==> src/rtl/control_sequencer.sv <==
// Hardwired control unit for alu_system. It fetches a 16-bit instruction as two
// bytes, then issues opcode-specific execute words stepped by a 2-bit counter.
module control_sequencer #(
    parameter logic [3:0] ALU_PASS = 4'b0000,
    parameter logic [3:0] ALU_ADD  = 4'b0100,
    parameter logic [3:0] ALU_SUB  = 4'b0101,
    parameter logic [3:0] ALU_AND  = 4'b0111
) (
    input  logic        Clock,
    input  logic        Reset,
    input  logic [15:0] IROut,
    input  logic [3:0]  ALUOutFlag,
    output logic [1:0]  RF_OutASel,
    output logic [1:0]  RF_OutBSel,
    output logic [1:0]  RF_FunSel,
    output logic [3:0]  RF_RegSel,
    output logic [3:0]  ALU_FunSel,
    output logic [1:0]  ARF_OutCSel,
    output logic [1:0]  ARF_OutDSel,
    output logic [1:0]  ARF_FunSel,
    output logic [2:0]  ARF_RegSel,
    output logic        IR_LH,
    output logic        IR_Enable,
    output logic [1:0]  IR_Funsel,
    output logic        Mem_WR,
    output logic        Mem_CS,
    output logic [1:0]  MuxASel,
    output logic [1:0]  MuxBSel,
    output logic        MuxCSel,
    output logic [1:0]  SC
);

    typedef enum logic [1:0] {
        T0 = 2'd0,
        T1 = 2'd1,
        T2 = 2'd2,
        T3 = 2'd3
    } step_e;

    localparam logic [3:0] OP_LDI  = 4'h0;
    localparam logic [3:0] OP_LDM  = 4'h1;
    localparam logic [3:0] OP_ST   = 4'h2;
    localparam logic [3:0] OP_LDAR = 4'h3;
    localparam logic [3:0] OP_ADD  = 4'h4;
    localparam logic [3:0] OP_SUB  = 4'h5;
    localparam logic [3:0] OP_AND  = 4'h6;
    localparam logic [3:0] OP_INC  = 4'h7;
    localparam logic [3:0] OP_BRA  = 4'h8;
    localparam logic [3:0] OP_BEQ  = 4'h9;

    localparam logic [1:0] FUN_CLEAR = 2'b00;
    localparam logic [1:0] FUN_LOAD  = 2'b01;
    localparam logic [1:0] FUN_INC   = 2'b11;

    localparam logic [1:0] MUX_ALU = 2'b00;
    localparam logic [1:0] MUX_MEM = 2'b01;
    localparam logic [1:0] MUX_IMM = 2'b10;

    localparam logic [2:0] ARF_SEL_PC  = 3'b100;
    localparam logic [2:0] ARF_SEL_AR  = 3'b010;
    localparam logic [2:0] ARF_SEL_ALL = 3'b111;

    localparam logic [1:0] OUTD_PC = 2'b00;
    localparam logic [1:0] OUTD_AR = 2'b01;

    step_e      sc_q;
    step_e      sc_d;
    logic [3:0] opcode;
    logic [1:0] rd;
    logic [1:0] rs1;
    logic [1:0] rs2;
    logic       alu_op;
    logic [3:0] alu_code;
    logic       unused_inputs;

    assign opcode = IROut[15:12];
    assign rd     = IROut[11:10];
    assign rs1    = IROut[9:8];
    assign rs2    = IROut[7:6];
    assign alu_op = opcode inside {OP_ADD, OP_SUB, OP_AND};
    assign SC     = sc_q;

    // The immediate reaches the datapath through IROut directly; only Z is consulted here.
    assign unused_inputs = ^{IROut[5:0], ALUOutFlag[2:0]};

    function automatic logic [3:0] onehot(input logic [1:0] idx);
        return 4'b0001 << idx;
    endfunction

    always_comb begin
        case (opcode)
            OP_ADD:  alu_code = ALU_ADD;
            OP_SUB:  alu_code = ALU_SUB;
            default: alu_code = ALU_AND;
        endcase
    end

    always_ff @(posedge Clock) begin
        // NOTE: state registers use non-blocking assignment so every flop samples pre-edge values.
        if (!Reset) begin
            sc_q <= T0;
        end else begin
            sc_q <= sc_d;
        end
    end

    always_comb begin
        // NOTE: every output gets the idle value first, so no path through the case infers a latch.
        RF_OutASel  = 2'b00;
        RF_OutBSel  = 2'b00;
        RF_FunSel   = FUN_CLEAR;
        RF_RegSel   = 4'b0000;
        ALU_FunSel  = ALU_PASS;
        ARF_OutCSel = 2'b00;
        ARF_OutDSel = OUTD_PC;
        ARF_FunSel  = FUN_CLEAR;
        ARF_RegSel  = 3'b000;
        IR_LH       = 1'b0;
        IR_Enable   = 1'b0;
        IR_Funsel   = FUN_CLEAR;
        Mem_WR      = 1'b0;
        Mem_CS      = 1'b1;
        MuxASel     = MUX_ALU;
        MuxBSel     = MUX_ALU;
        MuxCSel     = 1'b0;
        sc_d        = T0;

        if (!Reset) begin
            // Held reset clears every RF and ARF register, which also zeroes PC.
            RF_RegSel  = 4'hF;
            RF_FunSel  = FUN_CLEAR;
            ARF_RegSel = ARF_SEL_ALL;
            ARF_FunSel = FUN_CLEAR;
        end else begin
            case (sc_q)
                T0, T1: begin
                    ARF_OutDSel = OUTD_PC;
                    Mem_CS      = 1'b0;
                    IR_Enable   = 1'b1;
                    IR_Funsel   = FUN_LOAD;
                    IR_LH       = (sc_q == T1);
                    ARF_RegSel  = ARF_SEL_PC;
                    ARF_FunSel  = FUN_INC;
                    sc_d        = (sc_q == T0) ? T1 : T2;
                end
                T2: begin
                    case (opcode)
                        OP_LDI: begin
                            MuxASel   = MUX_IMM;
                            RF_FunSel = FUN_LOAD;
                            RF_RegSel = onehot(rd);
                        end
                        OP_LDM: begin
                            ARF_OutDSel = OUTD_AR;
                            Mem_CS      = 1'b0;
                            MuxASel     = MUX_MEM;
                            RF_FunSel   = FUN_LOAD;
                            RF_RegSel   = onehot(rd);
                        end
                        OP_ST: begin
                            RF_OutASel  = rd;
                            MuxCSel     = 1'b0;
                            ALU_FunSel  = ALU_PASS;
                            ARF_OutDSel = OUTD_AR;
                            Mem_CS      = 1'b0;
                            Mem_WR      = 1'b1;
                        end
                        OP_LDAR: begin
                            MuxBSel    = MUX_IMM;
                            ARF_FunSel = FUN_LOAD;
                            ARF_RegSel = ARF_SEL_AR;
                        end
                        OP_ADD, OP_SUB, OP_AND: begin
                            RF_OutASel = rs1;
                            RF_OutBSel = rs2;
                            MuxCSel    = 1'b0;
                            ALU_FunSel = alu_code;
                            sc_d       = T3;
                        end
                        OP_INC: begin
                            RF_FunSel = FUN_INC;
                            RF_RegSel = onehot(rd);
                        end
                        OP_BRA: begin
                            MuxBSel    = MUX_IMM;
                            ARF_FunSel = FUN_LOAD;
                            ARF_RegSel = ARF_SEL_PC;
                        end
                        OP_BEQ: begin
                            if (ALUOutFlag[3]) begin
                                MuxBSel    = MUX_IMM;
                                ARF_FunSel = FUN_LOAD;
                                ARF_RegSel = ARF_SEL_PC;
                            end
                        end
                        default: begin
                        end
                    endcase
                end
                T3: begin
                    // Only ALU ops legitimately reach T3; anything else falls back to idle.
                    if (alu_op) begin
                        RF_OutASel = rs1;
                        RF_OutBSel = rs2;
                        MuxCSel    = 1'b0;
                        ALU_FunSel = alu_code;
                        MuxASel    = MUX_ALU;
                        RF_FunSel  = FUN_LOAD;
                        RF_RegSel  = onehot(rd);
                    end
                end
                default: begin
                end
            endcase
        end
    end

endmodule

==> config.mk <==
export PLATFORM = ihp-sg13g2
export DESIGN_NAME = control_sequencer
export DESIGN_NICKNAME = d
export VERILOG_FILES = /design/src/rtl/control_sequencer.sv
export SDC_FILE = /design/constraint.sdc
export NUM_CORES = 1
export LEC_CHECK = 0
export ABC_CLOCK_PERIOD_IN_PS = 1990
export BUFFER_PORTS_ARGS = -buffer_cell sg13g2_buf_2
export CAP_MARGIN = 10
export CORE_AREA = 17 17 80 83
export CTS_CLUSTER_SIZE = 7
export DETAILED_ROUTE_END_ITERATION = 7
export DIE_AREA = 0 0 97 100
export PLACE_DENSITY = 0.58
export SLEW_MARGIN = 25
export SYNTH_ARGS = -nofsm -noshare
export SYNTH_HDL_FRONTEND = slang
export SYNTH_SLANG_ARGS = --single-unit
==> constraint.sdc <==
create_clock -name Clock -period 1.99 [get_ports Clock]
set_input_delay 0.199 -clock Clock [delete_from_list [all_inputs] [get_ports Clock]]
set_output_delay 0.199 -clock Clock [all_outputs]
set_load 0.02 [all_outputs]
==> ihp-sg13g2_excerpts/config.mk <==
# Some lines of ihp-sg13g2/config.mk
# The design's config.mk overrides what is set with ?=.
export DONT_USE_CELLS += \
sg13g2_lgcp_1 \
sg13g2_sighold \
sg13g2_slgcp_1 \
sg13g2_dfrbp_2
export MIN_ROUTING_LAYER    ?= Metal2
export MAX_ROUTING_LAYER    ?= Metal5
==> ihp-sg13g2_excerpts/tech.lef <==
# Some lines of ihp-sg13g2/lef/sg13g2_tech.lef
LAYER Metal2
  TYPE ROUTING ;
  DIRECTION VERTICAL ;
  PITCH 0.48 ;
  WIDTH 0.20 ;
END Metal2
LAYER Metal3
  TYPE ROUTING ;
  DIRECTION HORIZONTAL ;
  PITCH 0.42 ;
  WIDTH 0.20 ;
END Metal3
LAYER Metal4
  TYPE ROUTING ;
  DIRECTION VERTICAL ;
  PITCH 0.48 ;
  WIDTH 0.20 ;
END Metal4
LAYER Metal5
  TYPE ROUTING ;
  DIRECTION HORIZONTAL ;
  PITCH 0.42 ;
  WIDTH 0.20 ;
END Metal5
# Some lines of ihp-sg13g2/lef/sg13g2_stdcell.lef
SITE CoreSite
  CLASS CORE ;
  SIZE 0.48 BY 3.78 ;
END CoreSite
==> ihp-sg13g2_excerpts/setRC.tcl <==
# Some lines of ihp-sg13g2/setRC.tcl
# kohm/um and pF/um, for estimates until the routed wires are extracted.
set_layer_rc -layer Metal2 -resistance 2.53519E-03 -capacitance 1.69121E-04
set_layer_rc -layer Metal3 -resistance 1.54329E-03 -capacitance 1.82832E-04
set_layer_rc -layer Metal4 -resistance 6.31424E-04 -capacitance 1.66454E-04
set_layer_rc -layer Metal5 -resistance 6.84051E-04 -capacitance 8.57431E-05
set_wire_rc -signal -resistance 2.07259E-03 -capacitance 1.73072E-04
set_wire_rc -clock -resistance 2.48603E-03 -capacitance 1.44812E-04
==> ihp-sg13g2_excerpts/cells.lib <==
/* Parts of the Liberty data used for synthesis and timing (excerpt, values as in the source).
   Cells: for some kinds of gate, the type with the most instances after synthesis (run 1). Some
   cells of the worst setup path after layout (run 1) are included. Some of that path's arcs have
   their delay table, with only the index points near the path's slews and loads. Everything else is
   left out. */
/* ihp-sg13g2/lib/sg13g2_stdcell_typ_1p20V_25C.lib */
library (sg13g2_stdcell_typ_1p20V_25C) {
  delay_model : table_lookup;
  capacitive_load_unit (1,pf);
  leakage_power_unit : "1pW";
  time_unit : "1ns";
  voltage_unit : "1V";
  nom_temperature : 25;
  nom_voltage : 1.2;
  operating_conditions (sg13g2_stdcell_typ_1p20V_25C) {
    process : 1;
    temperature : 25;
    voltage : 1.2;
  }
  lu_table_template (TIMING_DELAY_7x7ds1) {
    variable_1 : input_net_transition;
    variable_2 : total_output_net_capacitance;
  }
  cell (sg13g2_and2_1) {
    area : 9.072;
    cell_leakage_power : 137.61;
    pin (X) {
      direction : "output";
      function : "(A*B)";
    }
    pin (A) {
      direction : "input";
      capacitance : 0.00254256;
    }
    pin (B) {
      direction : "input";
      capacitance : 0.00253612;
    }
  }
  cell (sg13g2_buf_1) {
    area : 7.2576;
    cell_leakage_power : 110.317;
    pin (X) {
      direction : "output";
      function : "A";
      timing () {
        related_pin : "A";
        timing_sense : positive_unate;
        timing_type : combinational;
        cell_fall (TIMING_DELAY_7x7ds1) {
          index_1 ("0.0186, 0.0966");
          index_2 ("0.001, 0.0234, 0.039");
          values ( \
            "0.0526983, 0.107891, 0.142774", \
            "0.0854813, 0.142136, 0.177085" \
          );
        }
      }
    }
    pin (A) {
      direction : "input";
      capacitance : 0.00226339;
    }
  }
  cell (sg13g2_buf_2) {
    area : 9.072;
    pin (X) {
      direction : "output";
      function : "A";
      timing () {
        related_pin : "A";
        timing_sense : positive_unate;
        timing_type : combinational;
        cell_rise (TIMING_DELAY_7x7ds1) {
          index_1 ("0.0966, 0.174");
          index_2 ("0.001, 0.0468");
          values ( \
            "0.0935084, 0.164723", \
            "0.117733, 0.190429" \
          );
        }
      }
    }
    pin (A) {
      direction : "input";
      capacitance : 0.00261926;
    }
  }
  cell (sg13g2_dfrbpq_1) {
    area : 48.9888;
    pin (Q) {
      direction : "output";
      function : "IQ";
      timing () {
        related_pin : "CLK";
        timing_sense : non_unate;
        timing_type : rising_edge;
        cell_fall (TIMING_DELAY_7x7ds1) {
          index_1 ("0.0186, 0.0966");
          index_2 ("0.001, 0.0234, 0.039");
          values ( \
            "0.154285, 0.209118, 0.243731", \
            "0.191894, 0.246853, 0.281603" \
          );
        }
      }
    }
    pin (CLK) {
      direction : "input";
      capacitance : 0.00276968;
    }
    pin (D) {
      direction : "input";
      capacitance : 0.00141962;
    }
    pin (RESET_B) {
      direction : "input";
      capacitance : 0.00508666;
    }
    ff (IQ,IQN) {
      clear : "RESET_B'";
      clocked_on : "CLK";
      next_state : "D";
    }
  }
  cell (sg13g2_inv_1) {
    area : 5.4432;
    cell_leakage_power : 63.0032;
    pin (Y) {
      direction : "output";
      function : "!(A)";
    }
    pin (A) {
      direction : "input";
      capacitance : 0.00286745;
    }
  }
  cell (sg13g2_nand4_1) {
    area : 10.8864;
    pin (Y) {
      direction : "output";
      function : "!(A*B*C*D)";
      timing () {
        related_pin : "D";
        timing_sense : negative_unate;
        timing_type : combinational;
        cell_fall (TIMING_DELAY_7x7ds1) {
          index_1 ("0.0186, 0.0966, 0.174");
          index_2 ("0.001, 0.0234");
          values ( \
            "0.0829563, 0.26089", \
            "0.108794, 0.289985", \
            "0.1265, 0.313436" \
          );
        }
      }
    }
    pin (A) {
      direction : "input";
      capacitance : 0.00287103;
    }
    pin (B) {
      direction : "input";
      capacitance : 0.00301034;
    }
    pin (C) {
      direction : "input";
      capacitance : 0.00302907;
    }
    pin (D) {
      direction : "input";
      capacitance : 0.00299934;
    }
  }
  cell (sg13g2_nor2_1) {
    area : 7.2576;
    cell_leakage_power : 82.9235;
    pin (Y) {
      direction : "output";
      function : "!(A+B)";
    }
    pin (A) {
      direction : "input";
      capacitance : 0.00304068;
    }
    pin (B) {
      direction : "input";
      capacitance : 0.00291906;
    }
  }
  cell (sg13g2_nor2_2) {
    area : 10.8864;
    pin (Y) {
      direction : "output";
      function : "!(A+B)";
      timing () {
        related_pin : "B";
        timing_sense : negative_unate;
        timing_type : combinational;
        cell_rise (TIMING_DELAY_7x7ds1) {
          index_1 ("0.0186, 0.0966");
          index_2 ("0.001, 0.0234");
          values ( \
            "0.0310609, 0.0993172", \
            "0.0515849, 0.133242" \
          );
        }
      }
    }
    pin (A) {
      direction : "input";
      capacitance : 0.00580332;
    }
    pin (B) {
      direction : "input";
      capacitance : 0.00560432;
    }
  }
  cell (sg13g2_nor3_1) {
    area : 9.072;
    pin (Y) {
      direction : "output";
      function : "!(A+B+C)";
      timing () {
        related_pin : "C";
        timing_sense : negative_unate;
        timing_type : combinational;
        cell_rise (TIMING_DELAY_7x7ds1) {
          index_1 ("0.174, 0.3294");
          index_2 ("0.001, 0.0234, 0.039");
          values ( \
            "0.0963977, 0.315647, 0.452484", \
            "0.11943, 0.375461, 0.516709" \
          );
        }
      }
    }
    pin (A) {
      direction : "input";
      capacitance : 0.00301098;
    }
    pin (B) {
      direction : "input";
      capacitance : 0.00302226;
    }
    pin (C) {
      direction : "input";
      capacitance : 0.00289876;
    }
  }
  cell (sg13g2_o21ai_1) {
    area : 9.072;
    cell_leakage_power : 126.64;
    pin (Y) {
      direction : "output";
      function : "!((A1+A2)*B1)";
    }
    pin (A1) {
      direction : "input";
      capacitance : 0.00337155;
    }
    pin (A2) {
      direction : "input";
      capacitance : 0.0033406;
    }
    pin (B1) {
      direction : "input";
      capacitance : 0.00320963;
    }
  }
}
# Word-level counts from Yosys, hierarchy flattened
# Cells that the tools add are included.
# word_totals
register_bits	2
in_bits	22
output_inout_bits	36
elab_cells	77
# op_classes
n_eq_ne	12
shifts	1
mux	54
n_reduce_logical	9
# op_table
cell	n
one-hot mux 2 bit (2 select lines)	10
2-to-1 mux 2 bit	14
2-to-1 mux 4 bit	6
equality test 4 x 3 -> 1 bit, second input constant	4
2-to-1 mux 1 bit	16
one-hot mux 4 bit (2 select lines)	2
one-hot mux 3 bit (3 select lines)	1
equality test 4 x 2 -> 1 bit, second input constant	2
equality test 4 bit, second input constant	2
OR reduction 2 bit	4
2-to-1 mux 3 bit	2
one-hot mux 3 bit (2 select lines)	1
OR reduction 3 bit	2
equality test 2 bit, second input constant	2
equality test 4 x 1 -> 1 bit, second input constant	1
zero test 4 bit	1
one-hot mux 1 bit (2 select lines)	2
<< shifter 1 x 2 -> 4 bit, first input constant	1
nonzero test 3 bit	1
equality test 2 x 1 -> 1 bit, second input constant	1
zero test 2 bit	1

# Longest topological paths before layout
# Gate-level depths: netlist (run 1).
# logic_depth
word_depth	5
depth_mapped	4
ltp_nobuf	4

# Worst setup path before layout (run 1)
# OpenSTA, ideal clock, no wires.
# synth_timing
path_kind	register -> output
from	reg sc_q[1] (netlist: SC[1])
to	out RF_OutBSel[0]
t_arrival_ps	873
t_required_ps	1791
slack_ps	918
stages_incl_launch_ff	5
n_path_buf	0
path_cell_list	dfrbpq_1 -> nand3b_1 -> or2_1 -> nor2_2 -> and2_1
# synth_via
elab_chain_cells	3
elab_cells_between_ends	4
classes_between	2 x eq/ne; 2 x mux
# synth_lines
item	line_no	rtl
start: declaration	66	step_e sc_q;
start signal: assignment	101	sc_q <= T0;
start signal: assignment	103	sc_q <= sc_d;
equality test 2 bit	135	case (sc_q)
one-hot mux 2 bit (2 select lines) (*)	135	
2-to-1 mux 2 bit (*)	128	if (!Reset) begin
end: declaration	14	output logic [1:0] RF_OutBSel,
# Every way passes the cells marked *; elsewhere a longest branch is shown, timed or not.

# Worst setup path after layout (run 1)
# layout_timing
from	reg sc_q[0] (netlist: SC[0])
to	out MuxASel[1]
# layout_via
elab_chain_cells	3
# layout_lines
item	line_no	rtl
equality test 2 bit	135	
2-to-1 mux 2 bit	--	
2-to-1 mux 2 bit	128	
end: declaration	27	output logic [1:0] MuxASel,
# Every way passes these cells.

# The excerpt's cells in the synthesized netlist (run 1)
# synth_cells_by_type
lib_cell	n	total_area_um2
nor2_1	13	94.3
buf_1	9	65.3
o21ai_1	7	63.5
inv_1	6	32.7
nor3_1	5	45.4
and2_1	4	36.3
dfrbpq_1	2	98.0
nor2_2	2	21.8
nand4_1	1	10.9
buf_2	1	9.1
types not in the excerpt (15)	29	306.5
all cells	79	783.7

# Slew, load and delay along the final worst setup path (run 1)
# With extracted wires. A load is pins plus wire; the timer also models wire resistance, so a delay can differ from the table's value at that load.
# layout_launch
path_kind	register -> output
launch_clock_arrival_ns	0.1223
# layout_arcs
lib_cell	arc	edge_in_out	input_wire_delay_ns	input_transition_ns	fanout	output_load_pF	arc_delay_ns	out_arrival_ns
dfrbpq_1	CLK to Q	rise to fall	0.0000	0.0201	6	0.0228	0.2080	0.3303
buf_1	A to X	fall to fall	0.0004	0.0768	4	0.0201	0.1250	0.4557
nor2_2	B to Y	fall to rise	0.0002	0.0709	4	0.0186	0.1056	0.5615
nand4_1	D to Y	rise to fall	0.0002	0.0981	4	0.0182	0.2485	0.8102
nor3_1	C to Y	fall to rise	0.0003	0.2296	1	0.0037	0.1330	0.9434
buf_2	A to X	rise to rise	0.0000	0.1158	1	0.0226	0.1330	1.0765
# layout_capture
t_arrival_ns	1.0768
t_required_ns	1.7910
slack_ns	0.7142

==> results.txt, run 1 <==
The beginning of the worst hold path is IROut[14]. The cts-stage hold buffer count came out at 0. The clock period minus final worst setup slack came out at 1.28 ns. The buffer depth of the longest clock path is 2. The clock network is responsible for 22.4% of the overall power.

Once the clock tree was built, the resizer swapped 0 gates to a different size. The number of global-route vias before repair came to 644. The number of setup buffers added after CTS is 0. The critical setup path kind is reg2out. The number of remaining DRC errors came out at 0.

The clock-pin slew on the worst setup and hold paths came out at 0.02 ns. The synthesized netlist cell count came out at 79. The later pin in the worst-skew pair is clocked with a latency of 0.12 ns. Sequential cells account for 33.0% of the total power. The die area came out at 0.00970 sq mm. The final hold violation count came out at 0. The largest net degree at the start of global routing is 9. The average cell area after synthesis came out at 9.92 sq um. In this run, the number of DRC markers left after iteration 0 of detailed routing was 43. For this design the static power due to leakage is 0.161 uW.

The count of placed standard cells in the final layout, fillers left out came out at 123. For the final database, setup skew stands at 0.00172 ns. The area of all placed cells without fillers is 0.00118 sq mm. The areal power density over the cells is 156 mW/mm^2. The tree is rooted in a sg13g2_buf_2. The worst hold path belongs to the class in2reg. The leading cell type in the layout, fill and taps excluded is sg13g2_buf_2.

The end of the worst register-to-register path is SC[1]$_SDFF_PN0_. The detail route stage leaves a number of antenna-violating nets equal to 0. The initial antenna violation count is 0. The count of max-cap constraint violations is 0. The CTS buffer count is 3. The number of well taps came out at 0. The first-pass GRT wire length came out at 4170 microns. After synthesis, flip-flops and latches occupy 12.5% of the total area. Leaving out fill and tap cells, the most frequent cells in the layout are 44 x sg13g2_buf_2, 13 x sg13g2_nor2_1, 7 x sg13g2_o21ai_1, 7 x sg13g2_tielo, 6 x sg13g2_inv_1.

The final setup violation count came out at 0. Once the floorplan was initialized, standard cells occupied 20.8% of the core. The routability-driven placement congestion ratio is 0.512. After detailed routing, the average wire length per cell comes to 22.2 microns. In this run the cell area measured after placement is 0.00115 sq mm. The floorplan has 16 rows. The total negative slack is 0 ns. VDD sags by at most 0.000688 V.

The Yosys warning count came out at 1. The measured slew at the worst slew-check pin is 0.230 ns. Input and output buffers added on the ports amount to 41. The beginning of the worst register-to-register path is SC[1]$_SDFF_PN0_. The worst setup path is captured at an output pin. The internal power came out at 117 uW.

The final layout net count is 147. Clock tree synthesis found a total of 2 sinks. The via density per instance is 4.97.

In this run the standard cell core region covers 0.00377 sq mm. The number of max-fanout violations in the final report came out at 0. After detailed placement, the design holds a cell count of 120. The number of cells on the worst reg-to-reg path is 4. In this run the number of H-tree levels came out at 1. The die height came out at 100 microns. The internal reg-to-reg setup slack is 1.25 ns. In this run the horizontal extent of the chip is 97 microns.

The total of fill cells in the finished design is 297. Timing would allow up to 784 MHz. The number of library cell types mapped by synthesis is 25.

The register bit count reported by yosys came out at 2. The mapped cell area is 784 sq um. Setup repair after global routing left no endpoint under its margin.

The combined global-route utilization of all metal layers came out at 3.92%. The post-detailed-placement half-perimeter wirelength came out at 2450 microns. At the placement stage, the worst setup path has a slack of 0.844 ns. The vias after detailed routing came out at 611. The layout-stage area growth over the synthesis result came out at 50.7%.

The total net switching power came out at 66.6 uW. The share of the cycle needed by the critical path after routing came out at 64.1%. The antenna diode instance count came out at 0. The overall power consumption came out at 184 uW. At the worst endpoint, the arrival time is 1.08 ns.

TritonCTS built the clock tree. For this block, the routed nets add up to 2730 microns of wire. The number of I/O pins is 58. The cell depth of the worst hold path came out at 3. The fraction of layout instances using a drive strength above 1 is 39.8%. The data required time of the worst path came out at 1.79 ns.

The setup slack after layout came out at 0.714 ns. In this run switching power makes up 36.1% of total power. The nature of the critical path startpoint is a flip-flop. The worst slew margin relative to its limit came out at 90.8%. The number of max-slew violations in the final report came out at 0. Combinational logic is responsible for 44.6% of the overall power. The run finished with clean final reports.

The highest fanout seen on the critical path is 6. The worst hold path terminates at SC[0]$_SDFF_PN0_. The register with the most flip-flops in the layout has 2 of them.

The remaining global-route overflow is 0. Before antenna repair, the detailed router went through 4 iterations.
==> metal layers <==
metal	global-route usage (%)	vias to the layer above	routed length, microns
Metal3	6.08	4	1310
Metal4	0	0	6
Metal1	-	335	-
Metal5	0	-	0
Metal2	10.2	272	1420
==> worst max-delay path, stage by stage (launching register included) <==
cell	delay, ns
sg13g2_dfrbpq_1	0.21
sg13g2_buf_1	0.12
sg13g2_nor2_2	0.11
sg13g2_nand4_1	0.25
sg13g2_nor3_1	0.13
sg13g2_buf_2	0.13
==> power groups by stage <==
stage | Combinational (uW) | Clock [uW] | Sequential, uW
finish | 82.2 | 41.2 | 60.8
CTS | 82.6 | 41.8 | 60.8
global placement | 80.9 | 0 | 61.0
floorplan | 47.3 | 0 | 64.1
detailed placement | 82.3 | 0 | 61.2
global route | 91.7 | 44.2 | 61.1
==> stage by stage <==
step	hold slack, ns	utilization, %
2_1_floorplan	0.327	-
5_1_grt	0.333	31.3
3_5_place_dp	0.383	30.6
4_1_cts	0.329	31.3
3_3_place_gp	0.366	30.6
6_report	0.332	31.3
==> Yosys cell counts <==
| library cell | number | area, sq um |
|---|---|---|
| sg13g2_tiehi | 1 | 7.26 |
| sg13g2_nor2b_1 | 1 | 9.07 |
| sg13g2_nand4_1 | 1 | 10.9 |
| sg13g2_nand3b_1 | 3 | 38.1 |
| sg13g2_inv_1 | 6 | 32.7 |
| sg13g2_tielo | 1 | 7.26 |
| sg13g2_dfrbpq_1 | 2 | 98.0 |
| sg13g2_o21ai_1 | 7 | 63.5 |
| sg13g2_or2_1 | 2 | 18.1 |
| sg13g2_or4_1 | 1 | 14.5 |
| sg13g2_nand3_1 | 3 | 27.2 |
| sg13g2_nor2_1 | 13 | 94.3 |
| sg13g2_nor4_2 | 1 | 21.8 |
| sg13g2_nor3_1 | 5 | 45.4 |
| sg13g2_buf_2 | 1 | 9.07 |
| sg13g2_nand2b_1 | 3 | 27.2 |
| sg13g2_nor2_2 | 2 | 21.8 |
| sg13g2_xnor2_1 | 2 | 29.0 |
| sg13g2_nand2_1 | 4 | 29.0 |
| sg13g2_and2_1 | 4 | 36.3 |
| sg13g2_or4_2 | 1 | 16.3 |
| sg13g2_a21oi_1 | 2 | 18.1 |
| sg13g2_buf_1 | 9 | 65.3 |
| sg13g2_nand2_2 | 1 | 10.9 |
| sg13g2_a22oi_1 | 3 | 32.5 |
==> final cells by class <==
type	instances	area [sq um]	share of cell area, %
Clock buffer	3	27.2	2.30
Timing Repair Buffer	44	394	33.3
Tie cell	9	65.3	5.53
Multi-Input combinational cell	59	564	47.8
Sequential cell	2	98.0	8.29
Inverter	6	32.7	2.76
==> kinds of logic (layout without fill, tap and decap cells) <==
| group | count (synthesis) | count (layout) | share of synthesized area [%] |
|---|---|---|---|
| buf+inv | 16 | 53 | 13.7 |
| xor+xnor | 2 | 2 | 3.70 |
| other cells | 2 | 9 | 1.85 |
| simple gates | 45 | 45 | 53.7 |
| flops | 2 | 2 | 12.5 |
| compound gates | 12 | 12 | 14.6 |
==> how the worst max path moves through the flow <==
stage,startpoint,end,slack [ns],cells after the start
final,SC[0]$_SDFF_PN0_,MuxASel[1],0.71,5
after global routing,SC[1]$_SDFF_PN0_,RF_RegSel[2],0.56,6
after CTS,SC[0]$_SDFF_PN0_,MuxASel[1],0.71,5
after detailed placement,SC[0]$_SDFF_PN0_,MuxASel[1],0.84,5
after global placement,SC[1]$_SDFF_PN0_,RF_OutBSel[0],0.87,6
after floorplan,SC[1]$_SDFF_PN0_,RF_OutBSel[0],0.92,4
Power figures use the tool's default switching activity.
==> inputs of run 2 (changes only) <==
--- a/config.mk
+++ b/config.mk
@@ -5,14 +5,15 @@
 export SDC_FILE = /design/constraint.sdc
 export NUM_CORES = 1
 export LEC_CHECK = 0
-export ABC_CLOCK_PERIOD_IN_PS = 1990
+export ABC_AREA = 1
+export ABC_CLOCK_PERIOD_IN_PS = 1300
 export BUFFER_PORTS_ARGS = -buffer_cell sg13g2_buf_2
 export CAP_MARGIN = 10
 export CORE_AREA = 17 17 80 83
 export CTS_CLUSTER_SIZE = 7
 export DETAILED_ROUTE_END_ITERATION = 7
 export DIE_AREA = 0 0 97 100
-export PLACE_DENSITY = 0.58
+export PLACE_DENSITY = 0.59
 export SLEW_MARGIN = 25
 export SYNTH_ARGS = -nofsm -noshare
 export SYNTH_HDL_FRONTEND = slang
==> constraint.sdc (replaced) <==
create_clock -name Clock -period 1.3 [get_ports Clock]
set_input_delay 0.13 -clock Clock [delete_from_list [all_inputs] [get_ports Clock]]
set_output_delay 0.13 -clock Clock [all_outputs]
set_load 0.02 [all_outputs]
==> run 2 against run 1 <==
Final cell count up 5.7%. Critical path depth up 2. Largest power group unchanged. Total power up 54%. Clock skew down 0.0011 ns. First-iteration DRC count up 40%. Setup slack worse by 0.47 ns. Register-to-register slack worse by 0.73 ns. Non-clock buffer count down 2. Synthesized cell count up 10%.
==> results.txt, run 2 <==
The flow ran to the end, and the final reports show no timing, DRC or antenna violations. The primary flip-flop cell chosen by synthesis mapping is sg13g2_dfrbpq_1. The net count of the finished layout is 154. The remaining global-route overflow came out at 0. The number of clock sinks is 2.

The number of well taps is 0. The total of cells resized after clock tree synthesis is 0. The number of input and output port buffers inserted came out at 41. The worst setup path is launched from a flip-flop. The die height came out at 100 microns. The cell depth of the worst hold path came out at 3.

The total negative slack came out at 0 ns. The count of placed standard cells in the final layout, fillers left out came out at 130. The floorplan step defined a die boundary enclosing 0.00970 sq mm. The top cell types in the final layout, fill and taps aside, are 44 x sg13g2_buf_2, 13 x sg13g2_nand2_1, 11 x sg13g2_inv_1.

The areal power density over the cells came out at 235 mW/mm^2. Synthesis handed over a netlist of 87 instances. After the first detailed-routing iteration, the DRC count stood at 60. The number of global-route vias before repair was 650. The final hold violation count is 0. The routability-driven placement congestion ratio is 0.508. Setup repair after global routing left no endpoint under its margin.

Counting instances in the post-synthesis netlist gives the leading cell types as 13 x sg13g2_nand2_1, 11 x sg13g2_inv_1, 9 x sg13g2_buf_1. 0 antenna diodes ended up in the layout. In the global route stage, overall resource usage came out at 3.87%. For the worst flop-to-flop path, the logic depth is 3. STA classifies the critical path endpoint as an output pin. The number of I/O pins is 58.

In this run the cell area of the synthesized design comes to 813 sq um. The leakage power of the design is 0.162 uW. Setup violations remaining at the end of the flow were counted as 0. The deepest level of the CTS H-tree came out at 1. The initial standard-cell utilization of the core is 21.5%. Of the total power, the share spent switching nets is 37.5%. The total number of placement rows is 16. The buffer type at the clock tree root is sg13g2_buf_2. The vias after detailed routing is 616. The register share of total power is 33.7%. The measured slew at the worst slew-check pin came out at 0.261 ns. The buffer depth of the longest clock path came out at 2. The fraction of layout instances using a drive strength above 1 came out at 46.2%.

The proportion of netlist area held by the largest area contributor came out at 12.1%. The share of power burned in combinational logic came out at 43.2%. The clock skew after layout came out at 0.000621 ns. The initial antenna violation count is 0. The post-detailed-placement half-perimeter wirelength is 2440 microns.

The count of max-cap constraint violations is 0. The most critical setup path has its startpoint at SC[1]$_SDFF_PN0_. TritonCTS built the clock tree. The peak supply drop came out at 0.00233 V.

The class of the tightest hold or removal check is in2reg. The number of max-fanout violations in the final report was 0. Once the clock tree was built, the setup fixing pass inserted 0 buffers. The register with the most flip-flops in the layout has 2 of them. The largest net degree at the start of global routing is 8. The width of the chip is 97 microns. In this run the worst setup path terminates at ARF_FunSel[0].

The highest fanout seen on the critical path is 4. The routed length per instance came out at 21.3 microns. The share of synthesized area occupied by flip-flops and latches is 12.1%. Of the available clock period, the critical path in the final layout requires 81.6%. The final wirelength is 2770 microns. The clock period minus final worst setup slack is 1.06 ns.

The most common cell in the synthesized netlist is sg13g2_nand2_1. The average cell area after synthesis is 9.34 sq um. The internal power of the cells totals 177 uW.

The length of the first detailed-routing pass in iterations came out at 4. In this run the remaining antenna-violating nets after routing total 0. The internal reg-to-reg setup slack is 0.52 ns. For this run, the top clock speed supported by timing is 943 MHz.

In the routed design, unresolved DRC markers number 0. Leaving out fill and tap cells, the most frequent cell in the layout is sg13g2_buf_2. The worst register-to-register path begins at SC[1]$_SDFF_PN0_. The CTS buffer count came out at 3. Data on the critical path arrives at its endpoint at 0.93 ns. The floorplan step defined a core boundary enclosing 0.00377 sq mm. Per report_power, the clock group accounts for 23.1% of the total. The later pin in the worst-skew pair is clocked with a latency of 0.13 ns. Summed over all instances, the cell type with the most area after synthesis is sg13g2_dfrbpq_1. The Yosys warning count came out at 1. The via density per instance came out at 4.74. Ranked by total cell area, the synthesized netlist is headed by sg13g2_dfrbpq_1 12%, sg13g2_nand2_1 12%, sg13g2_nand3_1 8.9%. In this run the critical register-to-register path is captured at SC[1]$_SDFF_PN0_.

After synthesis the netlist holds a flip-flop and latch count of 2. The number of library cell types mapped by synthesis came out at 21. The worst slew margin relative to its limit is 89.6%. The number of max-slew violations in the final report came out at 0.

The first-pass GRT wire length came out at 4000 microns. The critical path is of the reg2out type. The cell count after placement came out at 127. The data required time of the worst path is 1.17 ns.

The total net switching power is 106 uW. The layout-stage area growth over the synthesis result came out at 48.2%. The clock-pin slew on the worst setup and hold paths is 0.02 ns. The cts-stage hold buffer count came out at 0.
run 2: changes by cell type after synthesis, moves of 4 or more:
cell,before,now
sg13g2_and2_1,4,0
sg13g2_inv_1,6,11
sg13g2_nor2_1,13,8
sg13g2_nand3_1,3,8
sg13g2_nand2_1,4,13
run 2: how the worst min path moves through the flow:
| stage | start | end | slack [ns] |
|---|---|---|---|
| CTS | Reset | SC[0]$_SDFF_PN0_ | 0.23 |
| global placement | SC[0]$_SDFF_PN0_ | SC[0]$_SDFF_PN0_ | 0.35 |
| floorplan | IROut[15] | SC[0]$_SDFF_PN0_ | 0.29 |
| detailed placement | SC[0]$_SDFF_PN0_ | SC[0]$_SDFF_PN0_ | 0.36 |
| finish | Reset | SC[0]$_SDFF_PN0_ | 0.23 |
| global route | Reset | SC[0]$_SDFF_PN0_ | 0.24 |
run 2: logic make-up (layout without fill, tap and decap cells):
group	count (synthesis)	after routing	share of synthesized area, %
AND/OR/NAND/NOR	49	49	54.0
flip-flops	2	2	12.1
buffers and inverters	25	61	20.8
AO/OA/AOI/OAI	9	9	11.4
other	2	9	1.79
run 2: power groups by stage:
stage / clock [uW] / combinational, uW / sequential (uW)
6_report: 65.6 / 123 / 95.5
5_1_grt: 72.6 / 134 / 96.3
2_1_floorplan: 0 / 71.3 / 97.8
3_3_place_gp: 0 / 121 / 95.7
3_5_place_dp: 0 / 123 / 96.0
4_1_cts: 67.6 / 123 / 95.4
run 2: through the flow:
| step | hold slack (ns) | utilization, % | worst slack [ns] | instance area [sq um] | power [uW] |
|---|---|---|---|---|---|
| final | 0.230 | 31.9 | 0.240 | 1200 | 284 |
| after global routing | 0.244 | 31.9 | 0.119 | 1200 | 303 |
| after CTS | 0.231 | 31.9 | 0.230 | 1200 | 286 |
| after detailed placement | 0.360 | 31.2 | 0.371 | 1180 | 219 |
| after global placement | 0.354 | 31.2 | 0.377 | 1180 | 217 |
| after floorplan | 0.287 | - | 0.415 | 864 | 169 |
run 2: worst max-delay path, cell delays in order (launching register included):
cell and delay [ns]:
sg13g2_dfrbpq_1 0.24, sg13g2_inv_4 0.05, sg13g2_nor2_1 0.11, sg13g2_nand3_1 0.14, sg13g2_nand2_1 0.06, sg13g2_nand2_1 0.07, sg13g2_nand2b_1 0.05, sg13g2_buf_2 0.10
run 2: routing by layer:
layer   up-vias  track usage, %  wire length [microns]
Metal1      339               -                      -
Metal2      273            9.80                   1550
Metal4        0               0                     14
Metal5        -               0                      0
Metal3        4            6.19                   1210
run 2: cell type report:
| type | count | area, sq um |
|---|---|---|
| fill | 281 | 2570 |
| multi-input combinational | 58 | 532 |
| timing repair buffer | 42 | 379 |
| inverter | 16 | 103 |
| sequential | 2 | 98.0 |
| tie | 9 | 65.3 |
| clock buffer | 3 | 27.2 |
==> inputs of run 3 (changes only) <==
--- a/config.mk
+++ b/config.mk
@@ -6,7 +6,7 @@
 export NUM_CORES = 1
 export LEC_CHECK = 0
 export ABC_AREA = 1
-export ABC_CLOCK_PERIOD_IN_PS = 1300
+export ABC_CLOCK_PERIOD_IN_PS = 1110
 export BUFFER_PORTS_ARGS = -buffer_cell sg13g2_buf_2
 export CAP_MARGIN = 10
 export CORE_AREA = 17 17 80 83
==> constraint.sdc (replaced) <==
create_clock -name Clock -period 1.11 [get_ports Clock]
set_input_delay 0.111 -clock Clock [delete_from_list [all_inputs] [get_ports Clock]]
set_output_delay 0.111 -clock Clock [all_outputs]
set_load 0.02 [all_outputs]
==> run 3 against run 2 <==
Utilization up 0.29 points. Flip-flop and latch count unchanged. Sequential power up 17%. Sequential share of layout area down 0.073 points. Die area unchanged. Critical path type unchanged. Hold slack worse by 0.021 ns. Combinational power up 18%. Non-clock buffer count up 1. Final cell count up 0.77%.
==> results.txt, run 3 (synthesis gave the netlist of run 2 again) <==
The number of max-slew violations in the final report came to 0. The cts-stage hold buffer count is 0. The repair_antennas step left the layout with diodes totalling 0. The routability-driven placement congestion ratio came out at 0.508. The width of the chip is 97 microns. The total number of placement rows is 16.

TritonCTS built the clock tree. The clock skew after layout is 0.000208 ns. STA classifies the critical path startpoint as a flip-flop. The final hold violation count is 0.

In this run the deepest clock path goes through 2 buffers. The worst slew margin relative to its limit came out at 90.5%. The total of fill cells in the finished design came out at 288. The DRC violation total after the first TritonRoute iteration came out at 48. The run finished with clean final reports. STA classifies the critical path endpoint as an output pin.

The die is 100 microns tall. The tool flagged a number of max-cap violations equal to 0. The area of the placeable core is 0.00377 sq mm.

In the layout the commonest cells are 44 x sg13g2_buf_2, 13 x sg13g2_nand2_1, 11 x sg13g2_inv_1. 58 I/O pins were placed. Setup repair after global routing left no endpoint under its margin. The cell count after placement came out at 127.

The largest net degree at the start of global routing came out at 8. The first global-routing pass estimated 3980 microns of wire. Of all nets on the critical path, the largest fanout is 4. The number of routed nets with antenna violations is 0.

The leading cell type in the layout, fill and taps excluded is sg13g2_buf_2. The areal power density over the cells is 274 mW/mm^2. The cell sitting at the root of the clock tree is a sg13g2_buf_2. The routed design has 2790 microns of wire. After detailed routing, the average wire length per cell comes to 21.3 microns. The measured slew at the worst slew-check pin is 0.238 ns. The clock latency reported for the late side of the worst-skew pair came out at 0.13 ns. The via density per instance came out at 4.80.

The tightest min-delay check is of the in2reg type. The initial antenna violation count was 0. The share of the cycle needed by the critical path after routing is 92.8%.

The critical setup path kind is reg2out. The worst register-to-register path has a depth of 4. The number of input and output port buffers inserted came out at 41. Global routing used 3.89% of the available tracks across all layers.

Clock tree synthesis inserted a total of 3 buffers. After the flow finishes, the layout carries non-filler instances totaling 131. The final layout net count came out at 155. Setup violations remaining at the end of the flow were counted as 0. Across all register-to-register paths, the minimum setup slack is 0.33 ns. The layout-stage area growth over the synthesis result is 49.6%.

The number of max-fanout violations in the final report came out at 0. The data required time of the worst path is 1.00 ns. Summed over all layers, the global routing overflow is 0. Based on the critical path, the design can be clocked at up to 970 MHz. The register with the most flip-flops in the layout has 2 of them. The leakage power of the design is 0.161 uW.

The number of well taps is 0. The arrival time at the worst endpoint is 0.92 ns. The die area came out at 0.00970 sq mm. The initial standard-cell utilization of the core came out at 21.5%. Of the cells placed in the final design, the portion with a size suffix greater than 1 is 46.6%. The number of clock sinks came out at 2. The deepest level of the CTS H-tree is 1. The vias after detailed routing came out at 629. After routing, the total negative slack on setup checks comes to 0 ns. After clock tree synthesis, the clock-pin slew on the worst setup and hold paths is 0.02 ns. The number of remaining DRC errors is 0. VDD sags by at most 0.00276 V. The clock period minus final worst setup slack came out at 1.03 ns. Counting instances, the worst hold path has a depth of 3.

After legalization and detailed placement, the total HPWL measured 2440 microns. The number of global-route vias before repair came to 628. The length of the first detailed-routing pass in iterations is 4.
[run 3: cell types whose count changed in the layout (fill, tap and decap cells not counted)]
cell and change:
sg13g2_nor2_2 +1, sg13g2_buf_1 +1, sg13g2_nor2_1 -1
[run 3: layout make-up]
| cell class | count | area, sq um | share of cell area [%] |
|---|---|---|---|
| Timing Repair Buffer | 43 | 386 | 31.8 |
| Clock buffer | 3 | 27.2 | 2.24 |
| Multi-Input combinational cell | 58 | 535 | 44.0 |
| Tie cell | 9 | 65.3 | 5.37 |
| Inverter | 16 | 103 | 8.51 |
| Sequential cell | 2 | 98.0 | 8.06 |
[run 3: power breakdown]
group | switching, uW | internal (uW) | total [uW]
clock | 23.9 | 52.3 | 76.4
sequential | 7.10 | 105 | 112
combinational | 94.3 | 50.6 | 145
total | 125 | 208 | 333
[run 3: final timing paths]
kind                                          to        startpoint
worst min register to register  SC[0]$_SDFF_PN0_  SC[0]$_SDFF_PN0_
worst max register to register  SC[1]$_SDFF_PN0_  SC[1]$_SDFF_PN0_
worst min-delay path            SC[0]$_SDFF_PN0_             Reset
worst max-delay path               RF_OutASel[0]  SC[1]$_SDFF_PN0_
[run 3: what timing repair did]
item	4_1_cts	5_1_grt
endpoints found under the setup margin	0	2
resized for setup	0	1
setup buffers	0	1
[run 3: worst max-delay path, cell delays in order (launching register included)]
cell	delay, ns
sg13g2_dfrbpq_1	0.24
sg13g2_nand2_2	0.12
sg13g2_nor2_2	0.10
sg13g2_nand2_1	0.10
sg13g2_o21ai_1	0.11
sg13g2_buf_2	0.12
[run 3: layer usage]
| layer | vias up | wire length (microns) | track usage, % |
|---|---|---|---|
| Metal5 | - | 0 | 0 |
| Metal2 | 288 | 1550 | 9.64 |
| Metal4 | 0 | 0 | 0 |
| Metal1 | 341 | - | - |
| Metal3 | 0 | 1230 | 6.38 |
[run 3: through the flow]
step                      setup WS (ns)  util (%)  hold slack [ns]  instance area (sq um)  total power (uW)
after CTS                        0.0403      31.9            0.211                   1200               334
final                            0.0796      32.2            0.209                   1220               333
after global routing             0.0122      32.2            0.233                   1220               353
after floorplan                   0.244         -            0.264                    864               198
after detailed placement          0.183      31.2            0.345                   1180               256
after global placement            0.206      31.2            0.337                   1180               254
